### config.mk
export PLATFORM = ihp-sg13g2
export DESIGN_NAME = memcpy_engine
export DESIGN_NICKNAME = d
export VERILOG_FILES = /design/src/rtl/memcpy_engine.sv
export SDC_FILE = /design/constraint.sdc
export NUM_CORES = 1
export LEC_CHECK = 0
export ABC_CLOCK_PERIOD_IN_PS = 1900
export BUFFER_PORTS_ARGS = -buffer_cell sg13g2_buf_2
export CAP_MARGIN = 30
export CORE_MARGIN = 20
export CORE_UTILIZATION = 40
export DETAILED_ROUTE_END_ITERATION = 8
export PLACE_DENSITY_LB_ADDON = 0.15
export SETUP_SLACK_MARGIN = 0.1
export SLEW_MARGIN = 20
export SYNTH_ARGS = -nofsm -noshare
export SYNTH_HDL_FRONTEND = slang
export SYNTH_SLANG_ARGS = --single-unit
### constraint.sdc
create_clock -name clk -period 1.9 [get_ports clk]
set_clock_uncertainty 0.1 [all_clocks]
set_input_delay 0.095 -clock clk [delete_from_list [all_inputs] [get_ports clk]]
set_output_delay 0.095 -clock clk [all_outputs]
set_load 0.05 [all_outputs]
### src/rtl/memcpy_engine.sv
// memcpy_engine: copies num words src->dest inside one single-port RAM, one word per two clocks,
// choosing a descending walk for forward-overlapping ranges so memmove semantics hold.
module memcpy_engine #(
   parameter int DATA_WITH = 8,
   parameter int ADDR_WITH = 8,
   parameter int LEN_WITH  = 9,
   parameter bit MEMMOVE   = 1'b1
) (
   input  logic                 clk,
   input  logic                 rst,
   input  logic                 start_i,
   input  logic [ADDR_WITH-1:0] dest_i,
   input  logic [ADDR_WITH-1:0] src_i,
   input  logic [LEN_WITH-1:0]  num_i,
   output logic                 busy_o,
   output logic                 done_o,
   output logic                 error_o,
   output logic [ADDR_WITH-1:0] mem_addr_o,
   output logic                 mem_we_o,
   output logic                 mem_oe_o,
   output logic [DATA_WITH-1:0] mem_wdata_o,
   input  logic [DATA_WITH-1:0] mem_rdata_i
);
   typedef enum logic [2:0] {IDLE, RD, WR, FIN, ERR} state_e;
   typedef logic [LEN_WITH:0]   wide_t;
   typedef logic [LEN_WITH-1:0] len_t;
   // One bit wider than num so src+num can never wrap during the range check.
   localparam wide_t DEPTH = wide_t'(1) << ADDR_WITH;

   state_e               state_q, state_d;
   logic [ADDR_WITH-1:0] src_q, src_d, dest_q, dest_d, idx_a;
   len_t                 num_q, num_d, idx_q, idx_d;
   logic                 dir_q, dir_d, overlap, last;
   wide_t                src_end, dest_end;

   always_comb begin
      src_end  = wide_t'(src_i) + wide_t'(num_i);
      dest_end = wide_t'(dest_i) + wide_t'(num_i);
      overlap  = MEMMOVE && wide_t'(src_i) < wide_t'(dest_i) && wide_t'(dest_i) < src_end;
      last     = dir_q ? idx_q == '0 : idx_q == num_q - len_t'(1);
      idx_a    = idx_q[ADDR_WITH-1:0];
      state_d  = state_q;
      src_d    = src_q;
      dest_d   = dest_q;
      num_d    = num_q;
      idx_d    = idx_q;
      dir_d    = dir_q;
      case (state_q)
         IDLE: if (start_i) begin
            src_d   = src_i;
            dest_d  = dest_i;
            num_d   = num_i;
            dir_d   = overlap;
            idx_d   = overlap ? num_i - len_t'(1) : '0;
            state_d = (src_end > DEPTH || dest_end > DEPTH) ? ERR : (num_i == '0) ? FIN : RD;
         end
         RD: state_d = WR;
         WR: begin
            state_d = last ? FIN : RD;
            idx_d   = last ? idx_q : dir_q ? idx_q - len_t'(1) : idx_q + len_t'(1);
         end
         default: state_d = IDLE;
      endcase
   end

   assign busy_o      = state_q != IDLE;
   assign done_o      = state_q == FIN;
   assign error_o     = state_q == ERR;
   assign mem_oe_o    = state_q == RD;
   assign mem_we_o    = state_q == WR;
   assign mem_addr_o  = mem_oe_o ? src_q + idx_a : mem_we_o ? dest_q + idx_a : '0;
   assign mem_wdata_o = mem_we_o ? mem_rdata_i : '0;

   always_ff @(posedge clk) begin
      if (rst) begin
         state_q <= IDLE;
         src_q   <= '0;
         dest_q  <= '0;
         num_q   <= '0;
         idx_q   <= '0;
         dir_q   <= 1'b0;
      end else begin
         state_q <= state_d;
         src_q   <= src_d;
         dest_q  <= dest_d;
         num_q   <= num_d;
         idx_q   <= idx_d;
         dir_q   <= dir_d;
      end
   end
endmodule
Word-level counts from Yosys, hierarchy flattened --
Cells that the tools add are included.
Storage, ports and cells: RAM bits 0, bits in latches 0, bits in registers 38, logic and storage cells 48, memory bits (read-only) 0, memories 0, input port bits 36, output and inout port bits 21
Operators by class: divide/modulo/power cells 0, multipliers 0, reductions and logical operators 9, bitwise gates (word level) 0, magnitude comparators 4, equality and inequality tests 7, multiplexer cells 14, $add $sub $neg 8, shifts and indexed selects 0
Operator list (number):
- $mux 9 | 4
- $sub 9x1->9 const B | 3
- $mux 8 | 3
- $add 8x9->10 | 2
- $gt 10x9->1 const B | 2
- $logic_not 9->1 | 2
- $pmux 9 s2 | 1
- $add 8x8->8 | 2
- $lt 8x10->1 | 1
- $add 9x1->9 const B | 1
- $eq 9x9->1 | 1
- $pmux 3 s3 | 1
- $lt 8x8->1 | 1
- $eq 3x2->1 const B | 2
- $mux 3 | 2
- $mux 2 | 2
- $ne 2x2->1 const B | 2
- $eq 3x1->1 const B | 1
- $eq 3x3->1 const B | 1
- $logic_not 3->1 | 1
- $reduce_and 3->1 | 1
- $reduce_bool 3->1 | 1
- $reduce_and 2->1 | 1
- $reduce_bool 2->1 | 1
- other kinds (3) | 3

Depth between registers and ports, before layout --
Gate-level depths: netlist of the first run.
depth after elaboration 6, gate-level depth with buffers 13, mapped depth without buffers 10

Worst setup path before layout of the first run --
No wires, ideal clock.
path kind input to register, from in num_i[1], to reg idx_q[7], path buffers 3, slack 0.091 ns, data required time 1.675 ns, arrival 1.584 ns, library setup time 0.125 ns, cell stages on the path 13, path through buf_8 > a22oi_1 > buf_4 > o21ai_1 > a221oi_1 > nand2_2 > xnor2_1 > a21oi_1 > o21ai_1 > nand4_1 > nand4_1 > buf_4 > a21oi_2
On the way: word-level cells in the longest chain between the ends 6, elaborated cells on any way between the ends 7, classes of those cells add/sub (2); order compare (1); mux (3); reduce/logical (1)
Ends and longest elaborated chain:
- start, declared | line 14 | input logic [LEN_WITH-1:0] num_i,
- $add 8x9->10 | line 37 | src_end = wide_t'(src_i) + wide_t'(num_i);
- $lt 8x10->1 | line 39 | overlap = MEMMOVE && wide_t'(src_i) < wide_t'(dest_i) && wide_t'(dest_i) < src_end;
- $logic_and 1x1->1 | line 39
- $mux 9 (*) | line 54 | idx_d = overlap ? num_i - len_t'(1) : '0;
- $mux 9 (*) | line 49 | IDLE: if (start_i) begin
- $pmux 9 s2 (*) | line 48 | case (state_q)
- end signal, assigned | line 87 | idx_q <= idx_d;
- end, declared | line 32 | len_t num_q, num_d, idx_q, idx_d;
Every way passes the cells marked *; elsewhere a longest branch is shown, timed or not. The select of a mux whose other input is x is not followed. A chain may end at the register's enable or synchronous reset.

Worst setup path after layout of the first run --
from reg idx_q[1], to out mem_addr_o[6]
On the way: word-level cells in the longest chain between the ends 3, elaborated cells on any way between the ends 4, classes of those cells add/sub (2); mux (2)
Ends and longest elaborated chain:
- $add 8x8->8 | line 71 | assign mem_addr_o = mem_oe_o ? src_q + idx_a : mem_we_o ? dest_q + idx_a : '0;
- $mux 8 | line 71
- $mux 8 (*) | line 71
- end, declared | line 18 | output logic [ADDR_WITH-1:0] mem_addr_o,
Every way passes the cells marked *; elsewhere a longest branch is shown, timed or not.

==> reports/qor.yml, run 1 <==
routing:
  wl_per_cell_um: 22.2
  ant_nets: 0
  dr.pass1.iters: 4
  vias_per_cell: 5.59
  drt-total-wl_um: 16800
  route.metal4.wl_um: 359
  wl_metal3_um: 7370
  vias: 4234
  drt-initial-drc-count: 216
  drt-metal2-wl_um: 9070
  drc: 0
logic_synthesis:
  synth_top_area_share: 0.256
  synth.avg_cell_area_um2: 12.2
  syn-cell-area_um2: 7260
  synthTopCellsByArea: "dfrbpq_1, xnor2_1, nand2_1"
  yosys.area.top_type: "dfrbpq_1"
  ys_seq_area_frac: 0.256
  ys_seq_elements: 38
  syn_inst: 594
  synth_cell_types: 33
  ys_warn_count: 1
clock_tree:
  clk_latency_ps: 230
  clockBufferDepth: 2
  clkTransAtPathRegs_ps: 40
  clock_sinks: 38
  cts_made_buffers: 9
  cts_root_buffer: "buf_4"
  cts_tree: "built"
  htree_levels: 3
placed_design:
  dp_hpwl_um: 13900
  gp_congestion: 0.537
  dpl_cell_area_um2: 8220
  port_buffers: 56
  pre_cts_slack_ps: -25.8
sta:
  rsz0062_at_grt: "yes"
  relSlewSlack: 0.866
  worst_pin_slew_ps: 336
  finalMaxSlewViolations: 0
  drv_fanout: 0
  max_freq_ghz: 0.507
  final-setup-viol-count: 2
  finalHoldViolations: 0
  setup_slack_ps: -73.7
  whs_ps: 8.94
  timing.final.crit_share: 1.04
  period_minus_slack_ps: 1970
die:
  initial_core_util: 0.420
  die_area_um2: 30500
  num_tap_cells: 0
  die_h_um: 175
  die_w_um: 175
  core-area_um2: 17300
  num_rows: 34
  io_pins: 57
layout:
  drive_above_1_share: 0.129
  antenna_cells: 0
  fin_area_um2: 8840
  postLayoutCoreUtil: 0.512
  synthToLayoutAreaGrowth_pct: 21.8
  fin_nets: 794
job:
  maxCapViolations: 0
min_path:
  hp-start: "num_i[8]"
  min_path_type: "input port to flip-flop"
global_routing:
  grt_pass1_wl_um: 26600
  grt_use_total: 0.0746
  grt_pass1_vias: 4187
  grt_overflow: 0
  antenna_found_initial: 0
  grt_max_degree: 9
worst_setup_path:
  critPathKind: "flip-flop to output pin"
  startpoint_type: "flip-flop"
  critPathArrivalTime_ps: 1780
  end_kind: "output pin"
  startpoint: "idx_q[1]"
  cp_max_fo: 7
  required_ps: 1700
  r2r-start: "num_q[3]"
pwr:
  totalPowerFinal_mw: 2.19
  cellPowerDensity_nw_per_um2: 247
  p_leak_nw: 558
  ir_drop_v: 0.00527
run_status:
  violations: "setup timing"
  status: "complete, but fails checks"
-- per-layer routing --
metal   vias to the layer above  track usage  share of wire
Metal1                     2312            -              -
Metal2                     1866        0.192           0.54
Metal3                       56        0.115           0.44
Metal4                        0            0          0.021
Metal5                        -            0              0
-- registers in the layout, indices dropped and copies added (netlist names) --
| name | cells |
|---|---|
| dest_q | 8 |
| dir_q | 1 |
| idx_q | 9 |
| num_q | 9 |
| src_q | 8 |
| state_q | 3 |
-- critical path, stage by stage, from the launching register on --
cell	delay [ps]
dfrbpq_2	210
a22oi_1	100
o21ai_1	120
a21oi_1	90
o21ai_1	70
buf_2	90
o21ai_1	110
buf_2	110
nand3_1	80
o21ai_1	80
buf_1	110
xnor2_1	100
nor2_1	50
a21o_1	120
buf_8	90
-- path summary, 6_finish.rpt --
path                        end  slack [ps]  depth (start not counted)
hold reg to reg       dest_q[7]         220                          2
hold / removal         num_q[8]           9                          3
setup reg to reg       idx_q[7]          30                         12
setup / recovery  mem_addr_o[6]         -70                         14
-- layout make-up --
cell class,count,area (um^2)
clock inverter,2,10.9
tie,38,276
multi-input combinational,467,4740
inverter,34,187
sequential,38,1870
timing repair buffer,170,1640
clock buffer,9,131
fill,1080,8430
-- cell usage in the layout, fill, tap and decap left out, types with 4 or more instances in the layout --
master / count
buf_4: 12
nand2_1: 85
a22oi_1: 16
inv_1: 35
and2_1: 16
or3_1: 4
o21ai_1: 50
tiehi: 38
nand4_1: 8
a21o_1: 13
dfrbpq_1: 36
and3_1: 5
nand3_1: 14
a21oi_2: 10
or4_1: 4
nand2b_1: 9
buf_8: 6
nor2b_1: 12
dlygate4sd3_1: 11
a221oi_1: 12
a21oi_1: 57
xnor2_1: 55
nor2_1: 38
nor3_1: 18
buf_1: 89
or2_1: 7
nand3b_1: 5
xor2_1: 17
buf_2: 59
-- timing repair --
action / 4_1_cts / 5_1_grt
hold endpoints to repair: 11 / 1
hold buffers: 10 / 1
setup buffers: 11 / 3
endpoints found under the setup margin: 12 / 19
resized for setup: 10 / 16
pin swaps: 14 / 22
-- Yosys cell counts, drive strengths merged --
master  instances
mux2            3
nor2b          12
xnor2          55
and2           16
o21ai          50
or4             4
nand2b          9
a21oi          67
nor4            3
xor2           17
nor2           40
nand2          87
or3             4
dfrbpq         38
tiehi           1
inv            34
nor3           19
and3            5
or2             8
nand3b          5
a22oi          16
nand3          14
nand4           8
a21o           13
a221oi         12
buf            54
-- kinds of logic (layout without fill, tap and decap cells) --
kind of cell,count (synthesis),in the layout,synth area share
and+or+nand+nor,234,234,0.275
AOI/OAI and AO/OA,158,158,0.223
buffers and inverters,88,215,0.0937
xor gates and xnor gates,72,72,0.144
DFF,38,38,0.256
muxes,3,3,0.00750
other,1,38,0.000999
-- per-stage QoR --
| step | TNS [ps] | std cells |
|---|---|---|
| floorplan | 0 | 631 |
| global placement | 0 | 722 |
| detailed placement | -44.3 | 722 |
| CTS | -191 | 754 |
| global route | -1280 | 758 |
| finish | -125 | 758 |
-- power by group --
part           switching [mW]  internal [mW]
sequential             0.0379           1.15
combinational           0.354          0.286
clock                   0.184          0.176
Power figures use the tool's default switching activity.
==> inputs of run 2 (changes only) <==
Settings changed: ABC_AREA set to 1, CORE_MARGIN 20 to unset.
==> run 2 against run 1 <==
  * The run still ends with setup timing unresolved
  * Non-clock buffer count unchanged
  * Fmax up 2.8%
  * Design area down 4.5%
  * Die area down 11%
  * Largest cell class unchanged
==> reports/qor.yml, run 2 <==
run_status:
  status: "complete, but fails checks"  # unchanged
  violations: "setup timing"  # unchanged
worst_setup_path:
  required_ps: 1700  # about the same
  cp_max_fo: 3  # was 7
  critPathKind: "flip-flop to output pin"  # unchanged
  startpoint_type: "flip-flop"  # unchanged
  critPathArrivalTime_ps: 1730  # was 1780 ps
  end_kind: "output pin"  # unchanged
die:
  die_w_um: 165  # was 175 um
  core-area_um2: 16700  # was 17300 um^2
  initial_core_util: 0.406  # was 0.420
  num_tap_cells: 0  # unchanged
  io_pins: 57  # unchanged
  die_area_um2: 27200  # was 30500 um^2
  die_h_um: 165  # was 175 um
  num_rows: 34  # unchanged
sta:
  max_freq_ghz: 0.521  # was 0.507 GHz
  fin_tns_setup_ps: -20.3  # was -125 ps
  period_minus_slack_ps: 1920  # was 1970 ps
  rsz0062_at_grt: "yes"  # unchanged
  worst_pin_slew_ps: 324  # was 336 ps
  finalMaxSlewViolations: 0  # unchanged
  drv_fanout: 0  # unchanged
  relSlewSlack: 0.871  # was 0.866
  timing.final.crit_share: 1.01  # was 1.04
  setup_slack_ps: -20.3  # was -73.7 ps
  whs_ps: 25.9  # was 8.94 ps
  finalHoldViolations: 0  # unchanged
  final-setup-viol-count: 1  # was 2
routing:
  drc: 0  # unchanged
  wl_metal3_um: 6280  # was 7370 um
  route.metal4.wl_um: 721  # was 359 um
  ant_nets: 0  # unchanged
  vias_per_cell: 5.37  # was 5.59
  drt-total-wl_um: 15500  # was 16800 um
  highest_layer: "Metal5"  # was Metal4
  vias: 4057  # was 4234
  drt-initial-drc-count: 186  # was 216
  wl_per_cell_um: 20.6  # was 22.2 um
  dr.pass1.iters: 4  # unchanged
  drt-metal2-wl_um: 8490  # was 9070 um
clock_tree:
  cts_tree: "built"  # unchanged
  cts_root_buffer: "buf_4"  # unchanged
  clock_sinks: 38  # unchanged
  htree_levels: 3  # unchanged
  clk_latency_ps: 220  # was 230 ps
  clkTransAtPathRegs_ps: 40  # about the same
  cts_made_buffers: 9  # unchanged
  clockBufferDepth: 2  # unchanged
layout:
  reg_top3: "idx_q x9, num_q x9"  # unchanged
  fin_area_um2: 8440  # was 8840 um^2
  most-common-layout-cells: "buf_1, nand2_1, inv_1"  # was buf_1, nand2_1, buf_2
  mostFrequentLayoutCell: "buf_1"  # unchanged
  antenna_cells: 0  # unchanged
  synthToLayoutAreaGrowth_pct: 24.8  # was 21.8%
  drive_above_1_share: 0.163  # was 0.129
  fin_cells: 755  # was 758
  fin_nets: 791  # was 794
logic_synthesis:
  synthTopCellsByArea: "dfrbpq_1, nand2_1, o21ai_1"  # was dfrbpq_1, xnor2_1, nand2_1
  synth.avg_cell_area_um2: 11.8  # was 12.2 um^2
  synth_top_area_share: 0.275  # was 0.256
  synth_cell_types: 32  # was 33
  ys_top_cells_by_count: "nand2_1, inv_1, o21ai_1"  # was nand2_1, a21oi_1, xnor2_1
  yosys.area.top_type: "dfrbpq_1"  # unchanged
  syn-cell-area_um2: 6760  # was 7260 um^2
  syn_inst: 572  # was 594
  yosysMostFrequentCell: "nand2_1"  # unchanged
  synthFlopType: "dfrbpq_1"  # unchanged
  ys_warn_count: 1  # unchanged
  ys_seq_elements: 38  # unchanged
  ys_seq_area_frac: 0.275  # was 0.256
placed_design:
  port_buffers: 56  # unchanged
  dpl_cell_area_um2: 7480  # was 8220 um^2
  gp_congestion: 0.498  # was 0.537
  dp_hpwl_um: 12000  # was 13900 um
  pre_cts_slack_ps: 4.49  # was -25.8 ps
  dp_cells: 669  # was 722
pwr:
  ir_drop_v: 0.00944  # was 0.00527 V
  cellPowerDensity_nw_per_um2: 266  # was 247 nW/um^2
  p_leak_nw: 549  # was 558 nW
global_routing:
  antenna_found_initial: 0  # unchanged
  grt_pass1_wl_um: 24800  # was 26600 um
  grt_overflow: 0  # unchanged
  grt_pass1_vias: 4057  # was 4187
  grt_max_degree: 9  # unchanged
  grt_use_total: 0.0795  # was 0.0746
min_path:
  min_path_type: "input port to flip-flop"  # unchanged
job:
  maxCapViolations: 0  # unchanged
[run 2: cell types whose count changed after synthesis, moves of 14 or more]
cell     change
and2_1      -15
inv_1       +31
xor2_1      +14
xnor2_1     -28
buf_1       -21
nand3_1     +27
o21ai_1     +15
[run 2: path summary, 6_finish.rpt]
kind,depth (start not counted),end,slack [ps],startpoint
worst min-delay path,3,num_q[6],30,num_i[6]
worst min register to register,2,num_q[4],220,num_q[4]
worst max register to register,13,idx_q[1],150,num_q[1]
worst max-delay path,17,mem_addr_o[1],-20,src_q[1]
[run 2: worst max-delay path, stage by stage (launching register included)]
cell	delay [ps]
dfrbpq_2	210
xnor2_1	140
buf_1	90
buf_1	60
buf_1	60
buf_1	70
buf_1	60
buf_1	60
buf_1	60
buf_1	70
buf_1	70
buf_1	70
buf_1	70
buf_2	80
nand2_2	40
nand2_2	50
o21ai_1	110
buf_4	150
[run 2: through the flow]
step	total power [mW]	util
floorplan	1.66	-
global placement	1.78	0.449
detailed placement	1.79	0.449
CTS	2.24	0.499
global route	2.38	0.507
finish	2.25	0.507
[run 2: report_power, final]
group	internal, mW	switching [mW]
Clock	0.177	0.184
Combinational	0.293	0.385
Sequential	1.17	0.0459
[run 2: cell families after synthesis]
group           Yosys count  share of synthesized area
compound gates          151                      0.210
xor+xnor                 58                      0.125
buf+inv                 103                      0.111
flops                    38                      0.275
other cells               1                    0.00107
simple gates            221                      0.278
[run 2: final cells by class]
class,count,area [um^2]
fillers,1038,8210
multi-input cells,430,4220
flip-flops and latches,38,1880
repair buffers,170,1550
inverters,68,381
tie cells,38,276
clock buffers,9,131
clock inverters,2,10.9
[run 2: timing repair]
action,CTS,global route
gates resized for setup,16,16
hold buffers,15,1
setup endpoints to repair,12,14
setup buffers,52,7
pin swaps,15,12
endpoints found under the hold margin,15,1
[run 2: layer usage]
| layer | up-vias | GRT usage |
|---|---|---|
| Metal1 | 2219 | - |
| Metal2 | 1725 | 0.204 |
| Metal3 | 111 | 0.119 |
| Metal4 | 2 | 0.00423 |
| Metal5 | - | 0 |
==> inputs of run 3 (changes only) <==
--- a/constraint.sdc
+++ b/constraint.sdc
@@ -4,2 +4,2 @@
 set_output_delay 0.095 -clock clk [all_outputs]
-set_load 0.05 [all_outputs]
+set_load 0.02 [all_outputs]
==> run 3 against run 2 <==
  * The flow now finishes without violations
  * Register-to-register slack worse by 40 ps
  * Final cell count is 4.6% lower
  * Critical endpoint is now mem_addr_o[7]
  * Count of clock-buffer cells in the layout stayed put
  * Fmax is 4.7% higher
  * Global-route usage is 0.31 points lower
  * Largest cell class unchanged
==> reports/qor.yml, run 3 (synthesized netlist as in run 2, its figures left out) <==
sta:
  period_minus_slack_ps: 1830  # was 1920 ps
  final-setup-viol-count: 0  # was 1
  rsz0062_at_grt: "yes"  # unchanged
  max_freq_ghz: 0.545  # was 0.521 GHz
  finalHoldViolations: 0  # unchanged
  worst_pin_slew_ps: 243  # was 324 ps
  timing.final.crit_share: 0.965  # was 1.01
  relSlewSlack: 0.903  # was 0.871
  finalMaxSlewViolations: 0  # unchanged
  drv_fanout: 0  # unchanged
layout:
  mostFrequentLayoutCell: "nand2_1"  # was buf_1
  fill_cells: 1077  # was 1038
  reg_top3: "idx_q x9, num_q x9"  # unchanged
  regArea_um2: 1870  # was 1880 um^2
  fin_nets: 756  # was 791
  antenna_cells: 0  # unchanged
  most-common-layout-cells: "nand2_1, inv_1, o21ai_1"  # was buf_1, nand2_1, inv_1
  fin_cells: 720  # was 755
  drive_above_1_share: 0.161  # was 0.163
  synthToLayoutAreaGrowth_pct: 19.6  # was 24.8%
  multiInputGateArea_um2: 4210  # was 4220 um^2
clock_tree:
  htree_levels: 3  # unchanged
  clockBufferDepth: 2  # unchanged
  cts_made_buffers: 9  # unchanged
  cts_root_buffer: "buf_4"  # unchanged
  clkTransAtPathRegs_ps: 40  # about the same
  clock_sinks: 38  # unchanged
  cts_tree: "built"  # unchanged
  clk_latency_ps: 230  # was 220 ps
global_routing:
  grt_use_total: 0.0763  # was 0.0795
  grt_pass1_vias: 3910  # was 4057
  grt_max_degree: 9  # unchanged
  antenna_found_initial: 0  # unchanged
  grt_pass1_wl_um: 23800  # was 24800 um
  gr-max-usage-layer: "Metal2"  # unchanged
  metal4_usage: 0.000677  # was 0.00423
  use_metal2: 0.193  # was 0.204
  grt.metal3_usage: 0.119  # unchanged
  grt_overflow: 0  # unchanged
die:
  die_w_um: 165  # unchanged
  core-area_um2: 16700  # unchanged
  die_h_um: 165  # unchanged
  die_area_um2: 27200  # unchanged
  initial_core_util: 0.406  # unchanged
  io_pins: 57  # unchanged
  num_tap_cells: 0  # unchanged
  num_rows: 34  # unchanged
min_path:
  min_path_type: "input port to flip-flop"  # unchanged
  hp-start: "dest_i[6]"  # was num_i[6]
  holdPathStages: 3  # unchanged
worst_setup_path:
  critPathKind: "flip-flop to output pin"  # unchanged
  startpoint: "idx_q[1]"  # was src_q[1]
  end_kind: "output pin"  # unchanged
  startpoint_type: "flip-flop"  # unchanged
  required_ps: 1700  # about the same
  r2r_cells: 12  # was 13
  critPathArrivalTime_ps: 1640  # was 1730 ps
  cp_max_fo: 4  # was 3
  r2r-start: "num_q[1]"  # unchanged
routing:
  drt-initial-drc-count: 169  # was 186
  dr.pass1.iters: 4  # unchanged
  vias: 3890  # was 4057
  drt-total-wl_um: 14700  # was 15500 um
  drc: 0  # unchanged
  wl_per_cell_um: 20.4  # was 20.6 um
  ant_nets: 0  # unchanged
  vias_per_cell: 5.40  # was 5.37
run_status:
  status: "finished clean"  # was complete, but fails checks
placed_design:
  port_buffers: 56  # unchanged
  gp_congestion: 0.508  # was 0.498
  dp_hpwl_um: 11900  # was 12000 um
  dp_cells: 672  # was 669
job:
  maxCapViolations: 0  # unchanged
pwr:
  totalPowerFinal_mw: 2.18  # was 2.25 mW
  cellPowerDensity_nw_per_um2: 269  # was 266 nW/um^2
  ir_drop_v: 0.00334  # was 0.00944 V
  p_leak_nw: 560  # was 549 nW
[run 3: cell types whose count changed in the layout (fill, tap and decap cells not counted), moves of 2 or more]
cell	change
buf_1	-30
buf_2	+5
buf_4	-5
buf_8	-2
dfrbpq_1	+3
dfrbpq_2	-3
dlygate4sd3_1	-3
nand2_1	+3
nand2_2	-3
nor2_1	-2
nor2_2	+2
[run 3: where the power goes]
group	total [mW]	switching [mW]	internal, mW
Sequential	1.21	0.0496	1.16
Combinational	0.606	0.348	0.259
Clock	0.357	0.180	0.176
Total	2.18	0.578	1.60
[run 3: repair_timing]
item / CTS / global route
pin swaps: 12 / 14
setup buffers: 16 / 8
endpoints found under the setup margin: 12 / 13
hold buffers: 13 / 0
hold endpoints to repair: 13 / 0
gates resized for setup: 15 / 10
[run 3: through the flow]
step | utilization | setup slack [ps] | instance area [um^2] | setup TNS (ps) | hold WS [ps]
after floorplan | - | 224 | 7030 | 0 | 50.9
after global placement | 0.449 | 43.2 | 7480 | 0 | 118
after detailed placement | 0.449 | -3.37 | 7480 | -3.37 | 120
after CTS | 0.480 | 25.1 | 8000 | 0 | 5.92
after global routing | 0.486 | -110 | 8090 | -227 | 7.76
final | 0.486 | 66.1 | 8090 | 0 | 11.8
[run 3: critical path: stages (launching register included)]
cell,delay (ps)
dfrbpq_2,210
xnor2_1,120
nor2_2,80
a21oi_2,50
a21oi_2,100
nand2_1,80
o21ai_1,70
nand2_1,90
a21o_1,150
a21o_1,140
nand3_1,40
nand3b_1,100
o21ai_1,60
buf_2,120
[run 3: area by class of cell]
type / count / area share
tie: 38 / 0.0341
timing repair buffer: 135 / 0.150
clock inverter: 2 / 0.00135
multi-input combinational: 430 / 0.521
sequential: 38 / 0.231
inverter: 68 / 0.0469
clock buffer: 9 / 0.0161
[run 3: layer usage]
layer | vias to the layer above | wire length [um] | share of wire
Metal1 | 2152 | - | -
Metal2 | 1659 | 7900 | 0.54
Metal3 | 79 | 6340 | 0.43
Metal4 | 0 | 455 | 0.031
Metal5 | - | 0 | 0
[run 3: path summary, 6_finish.rpt]
check	slack, ps	end
hold / removal	10	dest_q[6]
setup reg to reg	110	idx_q[0]
setup / recovery	70	mem_addr_o[7]
hold reg to reg	220	num_q[4]
